--- src/rtl/mux8_scan_pkg.sv ---
// Shared types and constants for the mux8 truth-table sweep controller.
package mux8_scan_pkg;

  localparam int IDX_W = 3;
  localparam int TBL_W = 8;
  localparam int CNT_W = 4;

  localparam logic [TBL_W-1:0] MUX8_GOLDEN = 8'h39;

  typedef enum logic [1:0] {
    IDLE = 2'd0,
    SCAN = 2'd1,
    DONE = 2'd2
  } scan_state_t;

  // Four bits so that "all eight wrong" is representable.
  function automatic logic [3:0] popcount8(input logic [TBL_W-1:0] v);
    logic [3:0] n;
    n = '0;
    for (int i = 0; i < TBL_W; i++) n = n + {3'b000, v[i]};
    return n;
  endfunction

endpackage

--- src/rtl/mux8_scan_if.sv ---
// Bundle between the sweep controller and its host / function block.
interface mux8_scan_if;
  import mux8_scan_pkg::*;

  logic             start;
  logic             y;
  logic             a, b, c;
  logic             busy;
  logic             done;
  logic [TBL_W-1:0] table_out;
  logic             pass;
  logic [3:0]       err_count;

  modport slave (
    input  start, y,
    output a, b, c, busy, done, table_out, pass, err_count
  );

  modport master (
    output start, y,
    input  a, b, c, busy, done, table_out, pass, err_count
  );
endinterface

--- src/rtl/mux8_scan_ctrl_settle_timer.sv ---
// Per-index settle counter; hit marks the last cycle of an index window.
module settle_timer
  import mux8_scan_pkg::*;
#(
  parameter int SETTLE = 1
) (
  input  logic clk,
  input  logic reset,
  input  logic clear_i,
  input  logic en_i,
  output logic hit_o
);

  logic [CNT_W-1:0] cnt_q, cnt_d;

  assign hit_o = (cnt_q == CNT_W'(SETTLE - 1));

  always_comb begin
    cnt_d = cnt_q;
    if (clear_i)   cnt_d = '0;
    else if (en_i) cnt_d = hit_o ? '0 : cnt_q + 1'b1;
  end

  always_ff @(posedge clk) begin
    if (reset) cnt_q <= '0;
    else       cnt_q <= cnt_d;
  end

endmodule

--- src/rtl/mux8_scan_ctrl.sv ---
// Sweeps {a,b,c} through 0..7, captures y per index and grades the table
// against EXPECTED. All outputs come straight from registers.
module mux8_scan_ctrl
  import mux8_scan_pkg::*;
#(
  parameter int               SETTLE   = 1,
  parameter logic [TBL_W-1:0] EXPECTED = MUX8_GOLDEN
) (
  input  logic        clk,
  input  logic        reset,
  mux8_scan_if.slave  bus
);

  scan_state_t      state_q, state_d;
  logic [IDX_W-1:0] idx_q, idx_d;
  logic [TBL_W-1:0] tbl_q, tbl_d;
  logic             pass_q, pass_d;
  logic [3:0]       err_q, err_d;
  logic             busy_q, busy_d;
  logic             done_q, done_d;
  logic             hit;

  settle_timer #(.SETTLE(SETTLE)) u_timer (
    .clk     (clk),
    .reset   (reset),
    .clear_i (state_q != SCAN),
    .en_i    (state_q == SCAN),
    .hit_o   (hit)
  );

  always_comb begin
    state_d = state_q;
    idx_d   = idx_q;
    tbl_d   = tbl_q;
    pass_d  = pass_q;
    err_d   = err_q;
    unique case (state_q)
      IDLE, DONE: begin
        if (bus.start) begin
          state_d = SCAN;
          idx_d   = '0;
          tbl_d   = '0;
          pass_d  = 1'b0;
          err_d   = '0;
        end else begin
          state_d = IDLE;
        end
      end
      SCAN: begin
        if (hit) begin
          tbl_d[idx_q] = bus.y;
          if (idx_q == IDX_W'(TBL_W - 1)) begin
            // idx returns to 0 so {a,b,c} reads 000 outside a sweep.
            state_d = DONE;
            idx_d   = '0;
            pass_d  = (tbl_d == EXPECTED);
            err_d   = popcount8(tbl_d ^ EXPECTED);
          end else begin
            idx_d = idx_q + 1'b1;
          end
        end
      end
      default: state_d = IDLE;
    endcase
    busy_d = (state_d == SCAN);
    done_d = (state_d == DONE);
  end

  always_ff @(posedge clk) begin
    if (reset) begin
      state_q <= IDLE;
      idx_q   <= '0;
      tbl_q   <= '0;
      pass_q  <= 1'b0;
      err_q   <= '0;
      busy_q  <= 1'b0;
      done_q  <= 1'b0;
    end else begin
      state_q <= state_d;
      idx_q   <= idx_d;
      tbl_q   <= tbl_d;
      pass_q  <= pass_d;
      err_q   <= err_d;
      busy_q  <= busy_d;
      done_q  <= done_d;
    end
  end

  assign {bus.a, bus.b, bus.c} = idx_q;
  assign bus.busy      = busy_q;
  assign bus.done      = done_q;
  assign bus.table_out = tbl_q;
  assign bus.pass      = pass_q;
  assign bus.err_count = err_q;

endmodule

--- src/flat_wrapper.sv ---
// flat-port wrapper written by rule: the top's interface ports become plain ports
module mux8_scan_ctrl_flat import mux8_scan_pkg::*;
#(
  parameter int               SETTLE   = 1,
  parameter logic [TBL_W-1:0] EXPECTED = MUX8_GOLDEN
)
  (clk, reset, bus_start, bus_y, bus_a, bus_b, bus_c, bus_busy, bus_done, bus_table_out, bus_pass, bus_err_count);
  mux8_scan_if bus_i ();
  input  logic clk;
  input  logic reset;
  input wire logic [$bits(bus_i.start)-1:0] bus_start;
  input wire logic [$bits(bus_i.y)-1:0] bus_y;
  output wire logic [$bits(bus_i.a)-1:0] bus_a;
  output wire logic [$bits(bus_i.b)-1:0] bus_b;
  output wire logic [$bits(bus_i.c)-1:0] bus_c;
  output wire logic [$bits(bus_i.busy)-1:0] bus_busy;
  output wire logic [$bits(bus_i.done)-1:0] bus_done;
  output wire logic [$bits(bus_i.table_out)-1:0] bus_table_out;
  output wire logic [$bits(bus_i.pass)-1:0] bus_pass;
  output wire logic [$bits(bus_i.err_count)-1:0] bus_err_count;
  assign bus_i.start = bus_start;
  assign bus_i.y = bus_y;
  assign bus_a = bus_i.a;
  assign bus_b = bus_i.b;
  assign bus_c = bus_i.c;
  assign bus_busy = bus_i.busy;
  assign bus_done = bus_i.done;
  assign bus_table_out = bus_i.table_out;
  assign bus_pass = bus_i.pass;
  assign bus_err_count = bus_i.err_count;
  mux8_scan_ctrl #(.SETTLE(SETTLE), .EXPECTED(EXPECTED)) u_core (.clk(clk), .reset(reset), .bus(bus_i));
endmodule
--- config.mk ---
export PLATFORM = asap7
export DESIGN_NAME = mux8_scan_ctrl_flat
export DESIGN_NICKNAME = d
export VERILOG_FILES = /design/src/rtl/mux8_scan_pkg.sv /design/src/rtl/mux8_scan_if.sv /design/src/rtl/mux8_scan_ctrl_settle_timer.sv /design/src/rtl/mux8_scan_ctrl.sv /design/src/flat_wrapper.sv
export SDC_FILE = /design/constraint.sdc
export NUM_CORES = 1
export LEC_CHECK = 0
export BUFFER_PORTS_ARGS = -buffer_cell BUFx2_ASAP7_75t_R
export CAP_MARGIN = 20
export CORE_MARGIN = 2.5
export CORE_UTILIZATION = 52
export CORNER = TC
export CTS_BUF_LIST = BUFx16f_ASAP7_75t_R
export CTS_CLUSTER_SIZE = 8
export DETAILED_ROUTE_END_ITERATION = 16
export GPL_TIMING_DRIVEN = 0
export PLACE_DENSITY = 0.84
export SYNTH_ARGS = -nofsm -noshare
export SYNTH_HDL_FRONTEND = slang
export SYNTH_SLANG_ARGS = --single-unit
--- constraint.sdc ---
# times in ps, capacitances in fF
create_clock -name clk -period 513 [get_ports clk]
set_input_delay 102.6 -clock clk [delete_from_list [all_inputs] [get_ports clk]]
set_output_delay 102.6 -clock clk [all_outputs]
set_load 10 [all_outputs]
---- Yosys cells after proc, flatten, opt, wreduce, memory -nomap -nowiden ----
Index checks and enable logic that the tools add are counted.
word-level totals
  flip-flop bits (word level) ............. 24
  bits in latches ......................... 0
  RAM bits ................................ 0
  bits in read-only memories .............. 0
  input bits .............................. 4
  output and inout bits ................... 18
  word-level logic and storage cells ...... 61
  memories ................................ 0
cells by class
  add/subtract/negate cells ............... 9
  multiply operators ...................... 0
  div/mod/pow operators ................... 0
  order comparisons ....................... 2
  eq/ne operators ......................... 10
  shifts and indexed selects .............. 0
  mux-type cells .......................... 23
  bitwise operators ....................... 1
  reduce and logical (&&, ||, !) cells .... 8
operators with widths
  operator               number
  $add A4 B1 Y4          6
  $mux W4                4
  $mux W8                2
  $pmux W8 S2            1
  $mux W3                3
  $bwmux W8              1
  $eq A8 B6 Y1 const B   1
  $pmux W4 S2            1
  $ne A2 B1 Y1 const B   3
  $pmux W3 S2            1
  $mux W1                5
  $add A4 B1 Y4 const B  1
  $eq A2 B1 Y1 const B   2
  $eq A2 B2 Y1 const B   2
  $logic_not A4 Y1       1
  $lt A3 B4 Y1 const B   1
  $mux W2                2
  $not A4 Y4             1
  $pmux W2 S2            1
  $reduce_and A4 Y1      1
  $reduce_or A2 Y1       2
  $add A3 B1 Y3 const B  1
  $demux W1 S3           1
  $eq A3 B3 Y1 const B   1
  other kinds (8)        8

---- Logic depth before layout (Yosys ltp) ----
Gate-level depths: netlist of the first run.
  depth after elaboration ................. 16
  gate-level depth with buffers ........... 13
  gate-level depth less buffers ........... 12

---- Cells and area by module ----
A second synthesis of the first run with hierarchy kept.
second synthesis, totals
  cells, all modules ...................... 181
  area, all modules ....................... 20.937 um2
by module, submodules not included
  module          instances  cells each  area each (um2)  seq. area each (um2)
  mux8_scan_ctrl  1          159         17.948           5.249
  settle_timer    1          22          2.989            1.166

---- Worst setup path before layout of the first run ----
OpenSTA, ideal clock, no wires.
  kind .................................... input to register
  from .................................... in bus_y
  to ...................................... reg u_core.err_q[3], in the netlist u_core.bus.err_count[3]
  setup time .............................. 18.5 ps
  data arrival time ....................... 481.5 ps
  required time ........................... 494.5 ps
  setup slack ............................. 13.1 ps
  stages .................................. 12
  buffers on the path ..................... 1
  path through ............................ BUFx6f > AND4x2 > AO21x2 > XNOR2x2 > FAx1 > INVx1 > FAx1 > FAx1 > OR2x2 > OR4x1 > NOR2x1 > OA21x2
between the ends
  word-level cells in the longest chain between the ends .. 12
ends and longest elaborated chain
  what                         line                  RTL
  start: declaration           flat_wrapper.sv:12    input wire logic [$bits(bus_i.y)-1:0] bus_y;
  $bwmux W8 (*)                mux8_scan_ctrl.sv:51  tbl_d[idx_q] = bus.y;
  $not A4 Y4 (no source line)  -
  $add A1 B1 Y2                mux8_scan_pkg.sv:20   for (int i = 0; i < TBL_W; i++) n = n + {3'b000, v[i]};
  $add A4 B1 Y4 (5 in a row)   mux8_scan_pkg.sv:20
  $add A4 B1 Y4 (*)            mux8_scan_pkg.sv:20
  $mux W4 (*)                  mux8_scan_ctrl.sv:52  if (idx_q == IDX_W'(TBL_W - 1)) begin
  $mux W4 (*)                  mux8_scan_ctrl.sv:50  if (hit) begin
  $pmux W4 S2 (*)              mux8_scan_ctrl.sv:37  unique case (state_q)
  end signal: assignment       mux8_scan_ctrl.sv:83  err_q <= err_d;
  end: declaration             mux8_scan_ctrl.sv:18  logic [3:0] err_q, err_d;
Mark *: on every way between the ends. The rest lies on a longest branch, timed or not. The select of a mux whose other input is x is not followed.
A chain may end at the register's enable or synchronous reset.

---- Final worst setup path of the first run ----
  from .................................... reg u_core.idx_q[0]
  to ...................................... reg u_core.err_q[3], in the netlist u_core.bus.err_count[3]
between the ends
  word-level cells in the longest chain between the ends .. 16
  elaborated cells between the ends (all ways) .. 20
  those cells by class .................... add/sub (7); order compare (2); eq/ne (2); mux (6); bitwise (1); reduce/logical (2)
ends and longest elaborated chain
  what                                                                       line                  RTL
  start: declaration                                                         mux8_scan_ctrl.sv:15  logic [IDX_W-1:0] idx_q, idx_d;
  start signal: assignment                                                   mux8_scan_ctrl.sv:80  idx_q <= idx_d;
  $lt A3 B4 Y1 (implied by the code) / $ge A3 B1 Y1 (equally long branches)  mux8_scan_ctrl.sv:51
  $logic_and A1 B1 Y1 (implied by the code)                                  mux8_scan_ctrl.sv:51
  $mux W1 (implied by the code)                                              mux8_scan_ctrl.sv:51
  $demux W1 S3                                                               mux8_scan_ctrl.sv:51
  $bwmux W8                                                                  mux8_scan_ctrl.sv:51
  $not A4 Y4 (no source line)                                                -
  $add A1 B1 Y2                                                              mux8_scan_pkg.sv:20
  $add A4 B1 Y4 (6 in a row)                                                 mux8_scan_pkg.sv:20
  $mux W4                                                                    mux8_scan_ctrl.sv:52
  $mux W4                                                                    mux8_scan_ctrl.sv:50
  $pmux W4 S2                                                                mux8_scan_ctrl.sv:37
Several ways; a longest one is shown, not always the timed one. The select of a mux whose other input is x is not followed.

==> results of run 1 <==
-- state kept, by name, summed over array words and instances (netlist names) --
name / flops
u_core.bus.table_out: 8
u_core.u_timer.cnt_q: 4
u_core.bus.busy: 1
u_core.bus.err_count: 4
u_core.idx_q: 3
u_core.state_q: 1
u_core.bus.pass: 1
-- metal layers --
metal / vias to the layer above / routed length [µm] / track usage (%)
M2: 838 / 147 / 8.039
M3: 82 / 223 / 9.060
M4: 17 / 43 / 1.916
M7: - / 0 / 0
M1: 621 / - / -
M5: 0 / 15 / 1.272
M6: 0 / 0 / 0
-- worst min-delay path, delay by kind of cell, from the launching register on --
kind | cells | cell delay [ps]
buffers and inverters | 1 | 9
flip-flops | 1 | 47
AO/OA/AOI/OAI | 1 | 20
-- area by class of cell --
type | instances | area share (%)
well taps | 44 | 5.213
repair buffers | 20 | 5.924
clock buffers | 3 | 3.910
flip-flops and latches | 22 | 26.13
multi-input cells | 120 | 50.53
inverters | 24 | 4.384
plain buffers | 9 | 3.614
clock inverters | 1 | 0.2962
-- synth_stat cells --
master / number / share of area [%]
AND2x2: 12 / 5.0
AND3x1: 12 / 5.0
AND3x4: 1 / 0.98
AND4x2: 2 / 1.1
AND5x1: 1 / 0.56
AO21x1: 10 / 4.2
AO21x2: 2 / 0.98
AO32x1: 3 / 1.7
AO32x2: 1 / 0.63
AOI21x1: 5 / 2.8
AOI22x1: 1 / 0.70
BUFx2: 3 / 1.1
BUFx3: 4 / 1.7
BUFx6f: 2 / 1.4
DFFHQNx1: 22 / 31
FAx1: 3 / 2.9
INVx1: 22 / 4.6
INVx2: 2 / 0.56
NAND2x1: 11 / 4.6
NAND3x1: 1 / 0.77
NOR2x1: 12 / 5.0
OA21x2: 9 / 4.4
OA31x2: 1 / 1.1
OAI21x1: 5 / 2.8
OAI22x1: 1 / 0.70
OR2x2: 2 / 0.84
OR3x1: 18 / 7.6
OR4x1: 1 / 0.49
XNOR2x1: 1 / 0.84
XNOR2x2: 2 / 1.5
XOR2x1: 1 / 0.84
XOR2x2: 2 / 1.5
-- worst max path at each step --
stage	depth (start not counted)	slack, ps	end	from
2_1_floorplan	12	13	u_core.bus.err_count[3]	bus_y
3_3_place_gp	12	0.02	u_core.bus.err_count[3]	bus_y
3_5_place_dp	12	-13	u_core.bus.err_count[3]	bus_y
4_1_cts	12	17	u_core.bus.err_count[3]	u_core.idx_q[0]
5_1_grt	12	2	u_core.bus.err_count[3]	u_core.idx_q[0]
6_report	12	21	u_core.bus.err_count[3]	u_core.idx_q[0]
-- report_power, final --
| group | internal, mW | leakage (nW) | switching (mW) |
|---|---|---|---|
| registers | 0.0522 | 4.88 | 0.000882 |
| logic | 0.00865 | 18.1 | 0.0133 |
| clock network | 0.0413 | 1.61 | 0.0205 |
| total | 0.102 | 24.6 | 0.0347 |
-- through the flow --
step	cell area, µm²	worst slack, ps
after floorplan	20.79	13.06
after global placement	23.53	0.02476
after detailed placement	23.53	-13.23
after CTS	24.57	16.61
after global routing	24.61	1.542
final	24.61	20.81
-- kinds of logic after synthesis --
logic type,synth area share (%)
DFF,30.86
xor gates and xnor gates,4.769
adders and majority gates,2.945
AOI/OAI and AO/OA,19.99
and+or+nand+nor,32.12
buffers and inverters,9.327
-- cells in the final DEF (no fill, tap or decap), types with 3 or more instances in the layout --
cell type,synthesis,routed
AND2x2,12,12
AND3x1,12,12
AO21x1,10,10
AO32x1,3,3
AOI21x1,5,5
BUFx16f,0,3
BUFx2,3,23
BUFx3,4,3
DFFHQNx1,22,21
FAx1,3,3
INVx1,22,22
NAND2x1,11,11
NOR2x1,12,12
OA21x2,9,9
OAI21x1,5,5
OR3x1,18,18
==> flow_summary.ini, run 1 <==
[run_status]
run_status = finished, final reports clean

[floorplan]
floorplan.die_area_um2 = 128.2
coreArea_um2 = 37.21
fp.dieW_um = 11.32
ioPinCount = 22
dieHeight_um = 11.32
fp-row-count = 22
initial_core_util_pct = 55.88

[yosys]
synth_area_um2 = 20.79
synth-seq-area-share_pct = 30.86
synth_area_per_cell_um2 = 0.1188
ys_types = 32
synth.net_count = 182
synth-seq-cells = 22
synthCells = 175
yosys_warnings = 1

[sta]
fin_setup_tns_ps = 0
slew_viol_final = 0
setup_viol = 0
slew_headroom_pct = 80.03
worst_clock_skew_ps = 2.038
hold_violations = 0
whs_ps = 64.13
period_share_pct = 95.94
post-route-min-period_ps = 492.2
tightest_slew_ps = 63.90
fmax_ghz = 2.032
rsz0062_at_grt = false

[pwr]
finalPower_mw = 0.1369
p_per_area_nw_per_um2 = 5564
total_leakage_power_nw = 24.58
peakVddDrop_uv = 2543

[finish]
drive_above_1_share_pct = 35.18
multi_input_area_um2 = 12.44
fin_util_pct = 66.14
antenna_cells = 0
seq_area_um2 = 6.430
area_delta_synth_final_pct = 18.37
fin_cells = 243
fin_nets = 207
fillerInstances = 201

[worst_setup_path]
crit_buf_inv = 2
reg2reg_to = u_core.bus.err_count[3]
path_class = reg -> reg
required_ps = 539
cp_top_family = adder cells
cp-start-kind = flip-flop
cp_common_cell = FAx1
critPathMaxFanout = 10
crit_chain = BUFx4f -> OR3x1 -> AND2x2 -> XNOR2x2 -> FAx1 -> INVx1 -> FAx1 -> FAx1 -> OR2x2 -> OR4x1 -> NOR2x1 -> OA21x2
reg2reg_depth = 12
crit_path_end_kind = flip-flop
cp_data_arrival_time_ps = 518
crit_slowest_cell = DFFHQNx2
r2r_start = u_core.idx_q[0]
r2r_slack_ps = 21
slowest_delay_ps = 73

[clocking]
postCtsResizedCells = 0
postCtsSetupBuffers = 0
clk_path_buf_depth = 2
clock_sinks = 22
tritoncts = done
htreeDepth = 1
cts_buffers = 3
ctsHoldBuffers = 0
clock_latency_ps = 37
clockRootBuffer = BUFx16f
clk_pin_slew_ps = 12

[grt]
grt_usage_pct = 4.208
grt_max_degree = 14
overflow = 0
grt_pass1_wl_um = 695
grt_pass1_vias = 1501

[routing]
routed_wl_um = 430
drc_errors = 0
wl_per_cell_um = 1.770
vias = 1558
ant_nets = 0
drtIter0Drc = 35
routed_via_density = 6.412
drt_pass1_iterations = 2

[hold_path]
hold_start = u_core.bus.err_count[2]
whs_path_depth = 2
hold_class = reg -> reg
min_to = u_core.bus.err_count[2]

[run]
drv_cap = 0

[placement]
dp_hpwl_um = 339.4
place.gp.congestion = 0.4971
portBuffers = 20
placed_cells = 239
Power figures use the tool's default switching activity.
==> run 2: changes to the inputs <==
Settings changed: CORE_UTILIZATION 52 to 30, PLACE_DENSITY 0.84 to 0.58.
==> run 2 against run 1 <==
  * Sequential cell count unchanged
  * Clock skew decreased by 0.24 ps
  * Via count decreased by 3.9%
  * Largest cell class unchanged
  * Critical path type unchanged
  * Critical endpoint unchanged
  * Critical path depth unchanged
  * Global-route usage decreased by 1.1 points
==> flow_summary.ini, run 2 (synthesis results as in run 1) <==
[clocking]
cts_buffers = 3
postCtsResizedCells = 0
ctsHoldBuffers = 0
postCtsSetupBuffers = 0
clock_sinks = 22
tritoncts = done
clk_path_buf_depth = 2
clockRootBuffer = BUFx16f
htreeDepth = 1
clock_latency_ps = 38
clk_pin_slew_ps = 11

[finish]
final_cell_mix = 23 x BUFx2, 22 x INVx1, 22 x DFFHQNx1
fin_util_pct = 37.41
fillerInstances = 349
mostFrequentLayoutCell = BUFx2
largest_reg_flops = 8
fin_cells = 259
fin_nets = 207
drive_above_1_share_pct = 34.67
area_delta_synth_final_pct = 20.41
antenna_cells = 0

[worst_setup_path]
crit_path_end_kind = flip-flop
r2r_slack_ps = 27
required_ps = 540
reg2reg_to = u_core.bus.err_count[3]
startpoint = u_core.idx_q[0]
critPathMaxFanout = 10
reg2reg_depth = 12
r2r_start = u_core.idx_q[0]
path_class = reg -> reg
cp_data_arrival_time_ps = 513
cp-start-kind = flip-flop

[sta]
slew_viol_final = 0
tightest_slew_ps = 64.61
slew_headroom_pct = 79.81
post-route-min-period_ps = 486.4
hold_violations = 0
period_share_pct = 94.82
worst_clock_skew_ps = 1.795
whs_ps = 65.23
fmax_ghz = 2.056
setup_viol = 0
fin_setup_tns_ps = 0
rsz0062_at_grt = false

[floorplan]
fp-row-count = 30
ioPinCount = 22
fp.dieW_um = 13.32
floorplan.die_area_um2 = 177.5
initial_core_util_pct = 31.07
coreArea_um2 = 66.92
dieHeight_um = 13.32

[routing]
routed_via_density = 5.784
drtIter0Drc = 54
vias = 1498
routed_wl_um = 444
wl_per_cell_um = 1.714
drt_pass1_iterations = 2
drc_errors = 0
ant_nets = 0

[placement]
dp_hpwl_um = 355.3
place.gp.congestion = 0.4940
placed_cells = 255
portBuffers = 20

[pwr]
peakVddDrop_uv = 2215
finalPower_mw = 0.1370
total_leakage_power_nw = 24.48
p_per_area_nw_per_um2 = 5472

[hold_path]
hold_start = u_core.bus.err_count[2]
whs_path_depth = 2
hold_class = reg -> reg
min_to = u_core.bus.err_count[2]

[grt]
grt_pass1_wl_um = 709
grt_usage_pct = 3.087
overflow = 0
grt_pass1_vias = 1436
grt_max_degree = 14

[run]
drv_cap = 0

[run_status]
run_status = finished, final reports clean
==> run 2: per-stage QoR <==
step           cell area [µm²]  setup WS [ps]
2_1_floorplan            20.79          13.06
3_3_place_gp             24.00         -3.801
3_5_place_dp             24.00         -4.573
4_1_cts                  25.03          25.83
5_1_grt                  25.03          4.693
6_report                 25.03          26.58
==> run 2: critical path, stage by stage, from the launching register on <==
cell and delay (ps):
DFFHQNx1 70, BUFx3 39, OR3x1 34, AND2x2 26, XNOR2x2 31, FAx1 48
INVx1 19, FAx1 60, FAx1 36, OR2x2 32, OR4x1 44, NOR2x1 12
OA21x2 22
==> run 2: report_power, final <==
| part | internal (mW) | switching, mW |
|---|---|---|
| clock | 0.0413 | 0.0206 |
| combinational | 0.00861 | 0.0133 |
| sequential | 0.0522 | 0.000865 |
==> run 2: cell type report <==
| type | count | area [µm²] | share of cell area (%) |
|---|---|---|---|
| multi-input cells | 120 | 12.44 | 49.68 |
| clock buffers | 3 | 0.9623 | 3.844 |
| plain buffers | 9 | 0.8602 | 3.436 |
| repair buffers | 20 | 1.458 | 5.824 |
| clock inverters | 1 | 0.07290 | 0.2912 |
| well taps | 60 | 1.750 | 6.989 |
| inverters | 24 | 1.079 | 4.310 |
| flip-flops and latches | 22 | 6.415 | 25.63 |
==> run 2: metal layers <==
layer	part of all wire [%]	GRT usage, %	up-vias	wire (µm)
M7	0	0	-	0
M6	0	0	0	0
M5	2.5	0.7237	0	11
M4	10	1.775	14	45
M3	47	5.892	74	210
M2	40	6.625	789	177
M1	-	-	621	-
==> run 2: worst max-delay path by stage <==
| stage | end | slack, ps | cells after the start |
|---|---|---|---|
| floorplan | u_core.bus.err_count[3] | 13 | 12 |
| global placement | u_core.bus.err_count[3] | -4 | 12 |
| detailed placement | u_core.bus.err_count[3] | -5 | 12 |
| CTS | u_core.bus.err_count[3] | 26 | 12 |
| global route | u_core.bus.err_count[2] | 5 | 12 |
| finish | u_core.bus.err_count[3] | 27 | 12 |
